--- src/rtl/rotate_pkg.sv ---
// rtl/rotate_pkg.sv - shared states, constants and quarter-wave sine table for rotate_scheduler
package rotate_pkg;

  typedef enum logic [2:0] {
    S_IDLE,
    S_LOOKUP,
    S_MUL0,
    S_MUL1,
    S_MUL2,
    S_MUL3,
    S_DONE
  } state_e;

  localparam int SCALE_SHIFT = 12;
  localparam int ROUND_BIAS  = 2048;
  localparam int ANGLE_HALF  = 180;
  localparam int LOOKUP_STEP = 4;
  localparam int TRIG_W      = 14;
  localparam int TRIG_MAG_W  = TRIG_W - 1;

  // round(4096 * sin(deg)) for even degrees 0..90; odd inputs never occur
  function automatic logic [TRIG_MAG_W-1:0] sin_even(input logic [6:0] deg);
    logic [TRIG_MAG_W-1:0] m;
    case (deg)
      7'd0:  m = 13'd0;    7'd2:  m = 13'd143;  7'd4:  m = 13'd286;  7'd6:  m = 13'd428;
      7'd8:  m = 13'd570;  7'd10: m = 13'd711;  7'd12: m = 13'd852;  7'd14: m = 13'd991;
      7'd16: m = 13'd1129; 7'd18: m = 13'd1266; 7'd20: m = 13'd1401; 7'd22: m = 13'd1534;
      7'd24: m = 13'd1666; 7'd26: m = 13'd1796; 7'd28: m = 13'd1923; 7'd30: m = 13'd2048;
      7'd32: m = 13'd2171; 7'd34: m = 13'd2290; 7'd36: m = 13'd2408; 7'd38: m = 13'd2522;
      7'd40: m = 13'd2633; 7'd42: m = 13'd2741; 7'd44: m = 13'd2845; 7'd46: m = 13'd2946;
      7'd48: m = 13'd3044; 7'd50: m = 13'd3138; 7'd52: m = 13'd3228; 7'd54: m = 13'd3314;
      7'd56: m = 13'd3396; 7'd58: m = 13'd3474; 7'd60: m = 13'd3547; 7'd62: m = 13'd3617;
      7'd64: m = 13'd3681; 7'd66: m = 13'd3742; 7'd68: m = 13'd3798; 7'd70: m = 13'd3849;
      7'd72: m = 13'd3896; 7'd74: m = 13'd3937; 7'd76: m = 13'd3974; 7'd78: m = 13'd4006;
      7'd80: m = 13'd4034; 7'd82: m = 13'd4056; 7'd84: m = 13'd4074; 7'd86: m = 13'd4086;
      7'd88: m = 13'd4094; 7'd90: m = 13'd4096;
      default: m = 13'd0;
    endcase
    return m;
  endfunction

endpackage

--- src/rtl/rotate_cos_lut.sv ---
// rtl/rotate_cos_lut.sv - cosine magnitude/sign for a folded angle in 0..176 degrees
module rotate_cos_lut
  import rotate_pkg::*;
(
  input  logic [7:0]            angle_i,
  output logic [TRIG_MAG_W-1:0] mag_o,
  output logic                  neg_o
);

  logic [6:0] d;

  // cos(a) = sin(90-a) below 90 degrees, -sin(a-90) above
  always_comb begin
    d     = (angle_i <= 8'd90) ? 7'(8'd90 - angle_i) : 7'(angle_i - 8'd90);
    mag_o = sin_even(d);
    neg_o = (angle_i > 8'd90);
  end

endmodule

--- src/rtl/rotate_rr_arbiter.sv ---
// rtl/rotate_rr_arbiter.sv - combinational round-robin grant starting at rr_ptr
module rotate_rr_arbiter #(
  parameter int N_REQ = 4
) (
  input  logic [N_REQ-1:0] req_valid_i,
  input  logic [2:0]       rr_ptr_i,
  input  logic             enable_i,
  output logic [N_REQ-1:0] grant_o,
  output logic [2:0]       grant_idx_o
);

  int   idx;
  logic found;

  // Scan requesters in circular order from rr_ptr; the first valid one wins
  always_comb begin
    grant_o     = '0;
    grant_idx_o = '0;
    found       = 1'b0;
    idx         = 0;
    for (int off = 0; off < N_REQ; off++) begin
      idx = int'(rr_ptr_i) + off;
      if (idx >= N_REQ) idx = idx - N_REQ;
      for (int i = 0; i < N_REQ; i++) begin
        if (enable_i && !found && (i == idx) && req_valid_i[i]) begin
          grant_o[i]  = 1'b1;
          grant_idx_o = 3'(i);
          found       = 1'b1;
        end
      end
    end
  end

endmodule

--- src/rtl/rotate_sin_lut.sv ---
// rtl/rotate_sin_lut.sv - sine magnitude/sign for a folded angle in 0..176 degrees
module rotate_sin_lut
  import rotate_pkg::*;
(
  input  logic [7:0]            angle_i,
  output logic [TRIG_MAG_W-1:0] mag_o,
  output logic                  neg_o
);

  logic [6:0] d;

  // sin is symmetric about 90 degrees and non-negative over 0..180
  always_comb begin
    d     = (angle_i <= 8'd90) ? 7'(angle_i) : 7'(8'(ANGLE_HALF) - angle_i);
    mag_o = sin_even(d);
    neg_o = 1'b0;
  end

endmodule

--- src/rtl/rotate_scheduler.sv ---
// rtl/rotate_scheduler.sv - shared trig/multiplier point rotator; ROTATE_ROUNDING_EN selects round-half-up
module rotate_scheduler #(
  parameter int N_REQ   = 4,
  parameter int COORD_W = 11
) (
  input  logic                       clk,
  input  logic                       reset,
  input  logic [N_REQ-1:0]           req_valid,
  output logic [N_REQ-1:0]           req_ready,
  input  logic [N_REQ*COORD_W-1:0]   req_x,
  input  logic [N_REQ*COORD_W-1:0]   req_y,
  input  logic [N_REQ*8-1:0]         req_angle,
  output logic                       out_valid,
  input  logic                       out_ready,
  output logic signed [COORD_W-1:0]  out_x,
  output logic signed [COORD_W-1:0]  out_y,
  output logic [2:0]                 out_id,
  output logic                       busy
);
  import rotate_pkg::*;

  localparam int ACC_W     = COORD_W + 15;
  localparam int SAT_MAX_I = (1 << (COORD_W - 1)) - 1;
  localparam logic signed [ACC_W-1:0] SAT_MAX = ACC_W'(SAT_MAX_I);
  localparam logic signed [ACC_W-1:0] SAT_MIN = ACC_W'(-SAT_MAX_I - 1);

  state_e                     state_q, state_d;
  logic [2:0]                 rr_ptr_q, id_q, out_id_q;
  logic signed [COORD_W-1:0]  x_q, y_q, out_x_q, out_y_q;
  logic [7:0]                 ang_q;
  logic                       neg_q;
  logic signed [TRIG_W-1:0]   sin_q, cos_q, sin_val, cos_val;
  logic signed [ACC_W-1:0]    acc_x_q, acc_y_q;

  logic [N_REQ-1:0]           grant;
  logic [2:0]                 grant_idx;
  logic                       accept;
  logic signed [COORD_W-1:0]  sel_x, sel_y, mul_a;
  logic [7:0]                 sel_ang, fold_a;
  logic                       fold_neg;
  logic [TRIG_MAG_W-1:0]      sin_mag, cos_mag;
  logic                       sin_neg, cos_neg;
  logic signed [TRIG_W-1:0]   mul_b;
  logic signed [ACC_W-1:0]    mul_a_ext, mul_b_ext, prod;

  // Scale down by 4096 (optionally rounding) and clamp to the coordinate range
  function automatic logic signed [COORD_W-1:0] scale_sat(input logic signed [ACC_W-1:0] acc);
    logic signed [ACC_W-1:0] sh;
`ifdef ROTATE_ROUNDING_EN
    sh = (acc + ACC_W'(ROUND_BIAS)) >>> SCALE_SHIFT;
`else
    sh = acc >>> SCALE_SHIFT;
`endif
    if (sh > SAT_MAX) return COORD_W'(SAT_MAX);
    if (sh < SAT_MIN) return COORD_W'(SAT_MIN);
    return COORD_W'(sh);
  endfunction

  // Grants only in IDLE and never while reset is held
  rotate_rr_arbiter #(.N_REQ(N_REQ)) u_arb (
    .req_valid_i (req_valid),
    .rr_ptr_i    (rr_ptr_q),
    .enable_i    ((state_q == S_IDLE) && !reset),
    .grant_o     (grant),
    .grant_idx_o (grant_idx)
  );

  rotate_sin_lut u_sin (.angle_i(ang_q), .mag_o(sin_mag), .neg_o(sin_neg));
  rotate_cos_lut u_cos (.angle_i(ang_q), .mag_o(cos_mag), .neg_o(cos_neg));

  assign accept    = |grant;
  assign req_ready = grant;
  assign out_valid = (state_q == S_DONE);
  assign busy      = (state_q != S_IDLE);
  assign out_x     = out_x_q;
  assign out_y     = out_y_q;
  assign out_id    = out_id_q;

  // Route the winner's request fields and fold its angle into 0..176 in 4-degree steps
  always_comb begin
    sel_x   = '0;
    sel_y   = '0;
    sel_ang = '0;
    for (int i = 0; i < N_REQ; i++) begin
      if (grant[i]) begin
        sel_x   = req_x[i*COORD_W +: COORD_W];
        sel_y   = req_y[i*COORD_W +: COORD_W];
        sel_ang = req_angle[i*8 +: 8];
      end
    end
    fold_neg = (sel_ang >= 8'(ANGLE_HALF));
    fold_a   = (fold_neg ? sel_ang - 8'(ANGLE_HALF) : sel_ang) & ~8'(LOOKUP_STEP - 1);
  end

  // Apply table sign and the 180-degree half-turn sign, then pick multiplier operands by step
  always_comb begin
    sin_val   = (sin_neg ^ neg_q) ? -$signed({1'b0, sin_mag}) : $signed({1'b0, sin_mag});
    cos_val   = (cos_neg ^ neg_q) ? -$signed({1'b0, cos_mag}) : $signed({1'b0, cos_mag});
    mul_a     = (state_q == S_MUL0 || state_q == S_MUL2) ? x_q : y_q;
    mul_b     = (state_q == S_MUL0 || state_q == S_MUL3) ? cos_q : sin_q;
    mul_a_ext = ACC_W'(mul_a);
    mul_b_ext = ACC_W'(mul_b);
    prod      = mul_a_ext * mul_b_ext;
  end

  // Next-state sequencing: one lookup, four multiply steps, then hold until consumed
  always_comb begin
    state_d = state_q;
    unique case (state_q)
      S_IDLE:   if (accept) state_d = S_LOOKUP;
      S_LOOKUP: state_d = S_MUL0;
      S_MUL0:   state_d = S_MUL1;
      S_MUL1:   state_d = S_MUL2;
      S_MUL2:   state_d = S_MUL3;
      S_MUL3:   state_d = S_DONE;
      S_DONE:   if (out_ready) state_d = S_IDLE;
      default:  state_d = S_IDLE;
    endcase
  end

  // State register
  always_ff @(posedge clk or posedge reset) begin
    if (reset) state_q <= S_IDLE;
    else       state_q <= state_d;
  end

  // Request capture, trig registers, accumulators and result registers
  always_ff @(posedge clk or posedge reset) begin
    if (reset) begin
      rr_ptr_q <= '0;
      id_q     <= '0;
      x_q      <= '0;
      y_q      <= '0;
      ang_q    <= '0;
      neg_q    <= 1'b0;
      sin_q    <= '0;
      cos_q    <= '0;
      acc_x_q  <= '0;
      acc_y_q  <= '0;
      out_x_q  <= '0;
      out_y_q  <= '0;
      out_id_q <= '0;
    end else begin
      if (accept) begin
        x_q      <= sel_x;
        y_q      <= sel_y;
        ang_q    <= fold_a;
        neg_q    <= fold_neg;
        id_q     <= grant_idx;
        rr_ptr_q <= (grant_idx == 3'(N_REQ - 1)) ? 3'd0 : grant_idx + 3'd1;
      end
      case (state_q)
        S_LOOKUP: begin
          sin_q <= sin_val;
          cos_q <= cos_val;
        end
        S_MUL0: acc_x_q <= prod;
        S_MUL1: acc_x_q <= acc_x_q - prod;
        S_MUL2: acc_y_q <= prod;
        S_MUL3: begin
          acc_y_q  <= acc_y_q + prod;
          out_x_q  <= scale_sat(acc_x_q);
          out_y_q  <= scale_sat(acc_y_q + prod);
          out_id_q <= id_q;
        end
        default: ;
      endcase
    end
  end

endmodule

--- config.mk ---
export PLATFORM = ihp-sg13g2
export DESIGN_NAME = rotate_scheduler
export DESIGN_NICKNAME = d
export VERILOG_FILES = /design/src/rtl/rotate_pkg.sv /design/src/rtl/rotate_cos_lut.sv /design/src/rtl/rotate_rr_arbiter.sv /design/src/rtl/rotate_sin_lut.sv /design/src/rtl/rotate_scheduler.sv
export SDC_FILE = /design/constraint.sdc
export NUM_CORES = 1
export LEC_CHECK = 0
export BUFFER_PORTS_ARGS = -buffer_cell sg13g2_buf_2
export CAP_MARGIN = 10
export CORE_MARGIN = 30
export CORE_UTILIZATION = 60
export CTS_CLUSTER_DIAMETER = 200
export DETAILED_ROUTE_END_ITERATION = 16
export GPL_TIMING_DRIVEN = 0
export PLACE_DENSITY = 0.78
export SYNTH_ARGS = -nofsm -noshare
export SYNTH_HDL_FRONTEND = slang
export SYNTH_HIERARCHICAL = 1
export SYNTH_SLANG_ARGS = --single-unit
--- constraint.sdc ---
create_clock -name clk -period 11.96 [get_ports clk]
set_input_delay 1.196 -clock clk [delete_from_list [all_inputs] [get_ports clk]]
set_output_delay 1.196 -clock clk [all_outputs]
set_load 0.01 [all_outputs]
==> results of run 1 <==
==> layout make-up <==
class	instances	share of cell area (%)
Inverter	142	1.56
Tie cell	12	0.172
Timing Repair Buffer	410	6.43
Clock buffer	49	2.98
Buffer	536	10.6
Multi-Input combinational cell	3208	64.3
Sequential cell	143	13.9
Clock inverter	15	0.162
==> synthesized netlist by cell type, types with 3 or more instances <==
cell	count	area share (%)
a21oi_1	296	5.9
xor2_1	86	2.7
buf_2	119	2.4
nor3_2	4	0.14
tielo	3	0.048
inv_1	138	1.6
nand3b_1	19	0.53
mux2_2	3	0.13
or3_1	59	1.6
nand2_1	397	6.3
nor2_1	348	5.5
nand3_1	165	3.3
buf_1	308	4.9
a221oi_1	171	5.4
and3_1	43	1.2
dfrbpq_1	143	15
and4_1	14	0.45
a22oi_1	116	2.8
nor4_1	41	0.98
and2_1	111	2.2
or2_1	69	1.4
nand4_1	74	1.8
nor3_1	141	2.8
mux2_1	59	2.3
nor2_2	10	0.24
a21oi_2	17	0.54
o21ai_1	495	9.8
buf_8	49	2.5
xnor2_1	209	6.7
nand2b_1	85	1.7
nor2b_1	45	0.90
nor4_2	7	0.33
nand2_2	14	0.33
buf_4	60	1.9
a21o_1	102	2.8
or4_1	7	0.22
==> worst max-delay path: cells and delay by family, from the launching register on <==
family / cells / cell delay (ns)
buffers and inverters: 26 / 3.64
AND/OR/NAND/NOR: 13 / 1.66
AO/OA/AOI/OAI: 13 / 1.49
XOR/XNOR: 4 / 0.56
multiplexers: 2 / 0.45
flip-flops: 1 / 0.18
==> path summary, 6_finish.rpt <==
check | cells past startpoint | slack [ns] | end
worst min-delay path | 2 | 0.28 | out_x[5]
min in group asynchronous | 4 | 1.60 | state_q[0]
worst max register to register | 58 | 3.86 | out_y[0]
worst min register to register | 2 | 0.28 | out_x[5]
max in group asynchronous | 6 | 9.74 | acc_y_q[10]
worst max-delay path | 58 | 3.86 | out_y[0]
==> per-stage QoR <==
stage	util (%)	hold WS (ns)	setup WS (ns)	cell area, um2
floorplan	-	0.261	6.51	45700
global placement	62.8	0.272	5.65	47000
detailed placement	65.4	0.276	3.99	48900
CTS	67.5	0.283	3.99	50500
global route	67.5	0.297	3.36	50500
finish	67.5	0.281	3.86	50500
==> registers in the layout, summed over array words and instances (netlist names) <==
| register | flops |
|---|---|
| sin_q | 14 |
| acc_x_q | 26 |
| rr_ptr_q | 3 |
| neg_q | 1 |
| x_q | 11 |
| y_q | 11 |
| state_q | 3 |
| out_id | 3 |
| acc_y_q | 26 |
| cos_q | 14 |
| ang_q | 6 |
| out_y | 11 |
| id_q | 3 |
| out_x | 11 |
==> routing by layer <==
layer   vias up  part of all wire (%)
Metal5        -                   1.2
Metal4      150                    10
Metal3     1887                    46
Metal2    14000                    43
Metal1    15000                     -
==> cells by family after synthesis <==
kind of cell,Yosys count,share of synthesized area (%)
other,3,0.0477
DFF,143,15.4
muxes,62,2.48
buffers and inverters,678,13.4
AOI/OAI and AO/OA,1197,27.3
and+or+nand+nor,1654,32.0
xor gates and xnor gates,295,9.39
==> flow_summary_export.csv, run 1 <==
group,metric,value,unit
routing,metal2_length,53.7,mm
sta,max_freq,123,MHz
run_status,violations,"fanout limit",
routing,antenna_left,0,
grt,gr-usage-metal2,31.6,%
grt,grt_max_degree,17,
sta,slew_headroom,75.3,%
worst_hold_path,hold_start,"out_x[5]",
yosys,yosysUniqueCellTypes,39,
cells_and_area,final_common_cell,"buf_1",
cells_and_area,nets,4629,
setup_path,crit_arrival,8.36,ns
setup_path,startpoint,"state_q[2]",
setup_path,critPathMaxStageDelay,0.23,ns
clock_network,h-tree-depth,5,
worst_hold_path,hp-class,"flop to flop",
floorplan,die_x,336,um
clock_network,clock_sinks,143,
cells_and_area,mostFrequentLayoutCells,"buf_1, o21ai_1, nand2_1",
clock_network,ctsHoldBuffers,0,
yosys,synth_seq_cells,143,
cells_and_area,fin_cells,4515,
clock_network,cts_setup_buffers,0,
cells_and_area,drive_above_1_share,10.8,%
routing,drc,0,
sta,drv_fanout,1,
floorplan,dieArea,113000,um2
floorplan,fp.dieH,336,um
routing,metal3_length,57.2,mm
sta,slew_violations,0,
sta,tns,0,ns
routing,wl_per_cell,27.7,um
sta,worstMarginPinSlew,0.620,ns
cells_and_area,antennaDiodeCount,0,
sta,finalCritPeriodShare,67.8,%
yosys,synthFlopType,"dfrbpq_1",
routing,viasPerCell,6.88,
floorplan,tap_cells,0,
clock_network,cts_root_buf,"buf_8",
grt,grt_overflow_total,0,
clock_network,numCtsBuffers,49,
cells_and_area,fillCellCount,4066,
routing,routed_wirelength,125,mm
grt,grt_pass1_vias,28600,
clock_network,clockBufferDepth,3,
floorplan,start_util,60.9,%
routing,drtIter0Drc,2632,
cells_and_area,multi_input_area,32500,um2
grt,grt_use_total,14.0,%
clock_network,cts.repair.resized,0,
yosys,avgSynthCellArea,11.3,um2
sta,setup_violations,0,
routing,route.metal4.wl,12.9,mm
placed_design,gp_congestion,0.621,
setup_path,worst-setup-path-type,"flop to flop",
cells_and_area,area_growth,10.7,%
clock_network,clk_pin_slew,0.03,ns
setup_path,worstPathMaxFanout,8,
setup_path,cp_data_required_time,12.22,ns
cells_and_area,regArea,7010,um2
yosys,synth_cells,4032,
grt,busiest_layer,"Metal2",
setup_path,cp_common_cell,"buf_1",
grt,grt_use_metal3,23.2,%
sta,final_hold_viol_count,0,
placed_design,dp_cells,4451,
floorplan,rows,72,
run_status,status,"finished, violations left",
setup_path,cp-start-kind,"flop",
floorplan,core,74900,um2
sta,rsz0062_at_grt,"false",
routing,via_count,31100,
yosys,ys_seq_area_share,15.4,%
grt,grt_antenna_before_repair,0,
clock_network,cts_tree,"built",
routing,drtPass1Iterations,7,
setup_path,crit_slowest_cell,"nor4_1",
job,max_cap_viol_count,0,
placed_design,hpwl,103,mm
sta,fin_skew,0.0162,ns
setup_path,worst_setup_path_end_kind,"flop",
floorplan,ios,158,
placed_design,portBuffers,149,
yosys,netlist_area,45600,um2
grt,grtUsagemetal4,1.73,%
clock_network,clkLatencyLatePin,0.39,ns
grt,grt_pass1_wl,189,mm
sta,period_needed,8.10,ns
setup_path,r2r_start,"state_q[2]",
yosys,yosysWarningCount,6,
Power of run 1 is left out: the tool's default activity adds up to more than one toggle a clock period on the data nets, which glitch-free logic cannot reach.
==> inputs of run 2 (changes only) <==
CORE_UTILIZATION = 59   (was 60)
PLACE_DENSITY = 0.8   (was 0.78)
clock period = 6.72 ns   (was 11.96 ns; I/O delays follow)
==> run 2 against run 1 <==
  * The run still ends with fanout limit unresolved
  * Cell count is 5.6% higher
  * Routed wire length is 8.3% higher
  * Die area is 1.4% higher
  * Critical endpoint is now out_y[7]
  * Critical path depth is 1 lower
==> flow_summary_export.csv, run 2 (synthesis gave the netlist of run 1 again) <==
group,metric,value,unit
setup_path,startpoint,"state_q[0]",
setup_path,reg2reg_to,"out_y[7]",
sta,drv_fanout,1,
sta,rsz0062_at_grt,"true",
setup_path,worstPathMaxFanout,8,
placed_design,hpwl,103,mm
routing,drc,0,
routing,route.metal4.wl,19.6,mm
setup_path,worst-setup-path-type,"flop to flop",
cells_and_area,nets,4883,
clock_network,clk_pin_slew,0.02,ns
floorplan,tap_cells,0,
setup_path,crit_arrival,6.76,ns
sta,worstMarginPinSlew,0.498,ns
clock_network,cts_root_buf,"buf_16",
routing,drtIter0Drc,3005,
floorplan,fp.dieH,338,um
worst_hold_path,hp-class,"flop to flop",
grt,grt_use_total,14.5,%
sta,max_freq,151,MHz
clock_network,clkLatencyLatePin,0.29,ns
sta,finalCritPeriodShare,98.3,%
clock_network,numCtsBuffers,49,
cells_and_area,antennaDiodeCount,0,
setup_path,crit_slowest_cell,"a221oi_1",
cells_and_area,regArea,7010,um2
setup_path,critPathMaxStageDelay,0.23,ns
run_status,violations,"fanout limit",
grt,grt_overflow_total,0,
cells_and_area,fillCellCount,3730,
floorplan,ios,158,
setup_path,r2r_slack,0.12,ns
clock_network,clock_sinks,143,
grt,grt_pass1_vias,29700,
cells_and_area,drive_above_1_share,14.1,%
worst_hold_path,hold_depth,2,
clock_network,ctsHoldBuffers,0,
setup_path,worst_setup_path_end_kind,"flop",
cells_and_area,area_growth,19.5,%
setup_path,cp-start-kind,"flop",
routing,drtPass1Iterations,6,
grt,grt_antenna_before_repair,0,
setup_path,cp_common_cell,"buf_8",
job,max_cap_viol_count,0,
routing,highest_layer,"Metal5",
floorplan,start_util,59.6,%
sta,final_hold_viol_count,0,
sta,slew_headroom,80.2,%
routing,metal2_length,57.8,mm
floorplan,core,76600,um2
sta,tns,0,ns
routing,wl_per_cell,28.4,um
cells_and_area,multi_input_area,32800,um2
floorplan,dieArea,114000,um2
worst_hold_path,hold_start,"out_x[6]",
sta,fin_skew,0.00968,ns
setup_path,cp_data_required_time,6.88,ns
setup_path,rr_worst_depth,57,
placed_design,gp_congestion,0.617,
worst_hold_path,whs_endpoint,"out_x[6]",
sta,setup_violations,0,
run_status,status,"finished, violations left",
setup_path,r2r_start,"state_q[0]",
routing,metal3_length,57.3,mm
grt,grt_max_degree,17,
sta,period_needed,6.60,ns
cells_and_area,mostFrequentLayoutCells,"buf_1, o21ai_1, nand2_1",
sta,slew_violations,0,
cells_and_area,final_common_cell,"buf_1",
grt,grt_pass1_wl,199,mm
clock_network,cts_tree,"built",
floorplan,rows,73,
routing,antenna_left,0,
clock_network,h-tree-depth,5,
placed_design,portBuffers,149,
floorplan,die_x,338,um
cells_and_area,fin_util,71.2,%
cells_and_area,reg_top3,"acc_x_q x26, acc_y_q x26",
routing,via_count,33400,
routing,routed_wirelength,136,mm
routing,viasPerCell,7.00,
clock_network,clockBufferDepth,3,
-- run 2: critical path: cells and delay by family, from the launching register on --
kind | cells | cell delay (ns)
DFF | 1 | 0.19
muxes | 1 | 0.21
buffers and inverters | 26 | 2.44
AOI/OAI and AO/OA | 14 | 1.81
and+or+nand+nor | 12 | 1.23
xor gates and xnor gates | 4 | 0.59
-- run 2: worst max path at each step --
stage / endpoint / cells after the start
3_5_place_dp: out_y[1] / 57
6_report: out_y[7] / 57
4_1_cts: out_y[1] / 57
2_1_floorplan: out_y[0] / 50
3_3_place_gp: out_y[2] / 46
5_1_grt: out_y[7] / 56
-- run 2: final cells by class --
type | instances | share of cell area, %
Multi-Input combinational cell | 3208 | 60.1
Sequential cell | 143 | 12.9
Timing Repair Buffer | 673 | 11.3
Buffer | 527 | 9.96
Clock buffer | 49 | 4.08
Inverter | 142 | 1.45
Tie cell | 12 | 0.160
Clock inverter | 15 | 0.150
-- run 2: routing by layer --
metal   track usage (%)  vias up
Metal1                -    15600
Metal4             2.41      143
Metal5           0.0812        -
Metal2             34.4    15000
Metal3             22.7     2636
-- run 2: stage by stage --
step | worst slack, ns | cells | area, um2 | hold slack [ns]
2_1_floorplan | 1.27 | 4041 | 45700 | 0.261
3_3_place_gp | 0.459 | 4190 | 47000 | 0.274
3_5_place_dp | -1.28 | 4450 | 48900 | 0.277
4_1_cts | 0.00220 | 4651 | 52600 | 0.283
5_1_grt | -0.201 | 4769 | 54500 | 0.302
6_report | 0.118 | 4769 | 54500 | 0.277
-- run 2: what timing repair did --
| item | in CTS | in global routing |
|---|---|---|
| pin swaps | 60 | 156 |
| setup endpoints to repair | 25 | 23 |
| setup buffers | 137 | 147 |
| gates resized for setup | 101 | 184 |
Power of run 2 is left out for the same reason.
==> inputs of run 3 (changes only) <==
CORE_UTILIZATION = 60   (was 59)
PLACE_DENSITY = 0.78   (was 0.8)
clock period = 7.9 ns   (was 6.72 ns; I/O delays follow)
==> run 3 against run 2 <==
  * Routed wire length fell by 7.5%
  * Non-clock buffer count fell by 242
  * First-iteration DRC count fell by 4.6%
  * Sequential share of layout area rose by 0.97 points
  * Clock-buffer cell count did not move
  * Critical path depth rose by 1
  * Utilization fell by 3.5 points
  * Global-route usage fell by 0.57 points
  * Fmax fell by 12%
  * Die area fell by 1.4%
  * The run still ends with fanout limit unresolved
  * Via count fell by 6.8%
==> flow_summary_export.csv, run 3 (synthesis gave the netlist of run 1 again) <==
group,metric,value,unit
placed_design,gp_congestion,0.621,
clock_network,clkLatencyLatePin,0.39,ns
placed_design,hpwl,103,mm
grt,grt_max_degree,17,
clock_network,cts_root_buf,"buf_8",
sta,slew_headroom,75.7,%
run_status,status,"finished, violations left",
cells_and_area,reg_top3,"acc_x_q x26, acc_y_q x26",
routing,metal2_length,53.8,mm
routing,drc,0,
routing,route.metal4.wl,13.0,mm
placed_design,portBuffers,149,
sta,drv_fanout,1,
clock_network,cts_tree,"built",
floorplan,tap_cells,0,
cells_and_area,antennaDiodeCount,0,
floorplan,die_x,336,um
grt,grt_use_total,14.0,%
clock_network,h-tree-depth,5,
routing,viasPerCell,6.87,
sta,finalCritPeriodShare,94.8,%
setup_path,worst_setup_path_end_kind,"flop",
clock_network,numCtsBuffers,49,
setup_path,cp_data_required_time,8.15,ns
sta,final_hold_viol_count,0,
floorplan,core,74900,um2
clock_network,clk_pin_slew,0.03,ns
cells_and_area,final_area,50700,um2
sta,rsz0062_at_grt,"false",
floorplan,dieArea,113000,um2
sta,period_needed,7.49,ns
sta,slew_violations,0,
floorplan,fp.dieH,336,um
routing,antenna_left,0,
sta,tns,0,ns
cells_and_area,regArea,7010,um2
grt,grt_pass1_wl,189,mm
routing,wl_per_cell,27.7,um
setup_path,crit_arrival,7.75,ns
job,max_cap_viol_count,0,
run_status,violations,"fanout limit",
grt,grt_antenna_before_repair,0,
cells_and_area,nets,4641,
sta,fin_ws,0.407,ns
placed_design,placed_area,48900,um2
clock_network,clock_sinks,143,
setup_path,worstPathMaxFanout,8,
routing,drtIter0Drc,2866,
cells_and_area,final_common_cell,"buf_1",
cells_and_area,drive_above_1_share,11.2,%
setup_path,cp_common_cell,"buf_2",
routing,metal3_length,57.2,mm
cells_and_area,multi_input_area,32500,um2
worst_hold_path,hp-class,"flop to flop",
sta,fin_skew,0.0102,ns
cells_and_area,area_growth,11.1,%
cells_and_area,fillCellCount,4053,
floorplan,ios,158,
sta,worstMarginPinSlew,0.609,ns
setup_path,worst-setup-path-type,"flop to flop",
clock_network,clockBufferDepth,3,
grt,grt_overflow_total,0,
sta,max_freq,133,MHz
setup_path,critPathMaxStageDelay,0.24,ns
sta,setup_violations,0,
routing,drtPass1Iterations,7,
grt,grt_pass1_vias,28600,
floorplan,rows,72,
placed_design,post-place-ws,-0.0665,ns
setup_path,cp-start-kind,"flop",
routing,via_count,31100,
clock_network,ctsHoldBuffers,0,
floorplan,start_util,60.9,%
cells_and_area,mostFrequentLayoutCells,"buf_1, o21ai_1, nand2_1",
setup_path,crit_slowest_cell,"nor4_1",
routing,routed_wirelength,126,mm
## run 3: metal layers
| layer | up-vias | global-route usage [%] | share of wire [%] |
|---|---|---|---|
| Metal1 | 15100 | - | - |
| Metal2 | 14000 | 31.6 | 43 |
| Metal3 | 1850 | 23.2 | 46 |
| Metal4 | 162 | 1.73 | 10 |
| Metal5 | - | 0.276 | 1.2 |
## run 3: final cells by class
| cell class | count | area share, % |
|---|---|---|
| Timing Repair Buffer | 422 | 6.63 |
| Clock buffer | 49 | 2.97 |
| Tie cell | 12 | 0.172 |
| Inverter | 142 | 1.55 |
| Sequential cell | 143 | 13.8 |
| Multi-Input combinational cell | 3208 | 64.1 |
| Clock inverter | 15 | 0.161 |
| Buffer | 536 | 10.5 |
## run 3: path summary, 6_finish.rpt
path                             from     endpoint  slack, ns  depth (start not counted)
max                        state_q[2]     out_y[0]       0.41                         58
min                          out_x[5]     out_x[5]       0.28                          2
max reg2reg                state_q[2]     out_y[0]       0.41                         58
min reg2reg                  out_x[5]     out_x[5]       0.28                          2
max in group asynchronous       reset  acc_y_q[10]       6.09                          6
min in group asynchronous       reset   state_q[0]       1.18                          4
## run 3: through the flow
stage	utilization, %	hold WS (ns)	cells
final	67.7	0.280	4527
after detailed placement	65.4	0.276	4451
after floorplan	-	0.261	4041
after global placement	62.8	0.272	4190
after CTS	67.5	0.283	4515
after global routing	67.7	0.297	4527
## run 3: what timing repair did
action	in CTS	in global routing
setup buffers	0	12
gates resized for setup	1	19
pin swaps	0	10
endpoints found under the setup margin	8	17
## run 3: critical path, delay by kind of cell, from the launching register on
| kind | cells | cell delay [ns] |
|---|---|---|
| buffers and inverters | 26 | 3.18 |
| xor gates and xnor gates | 4 | 0.57 |
| muxes | 2 | 0.42 |
| AOI/OAI and AO/OA | 13 | 1.45 |
| DFF | 1 | 0.18 |
| and+or+nand+nor | 13 | 1.61 |
Power of run 3 is left out for the same reason.
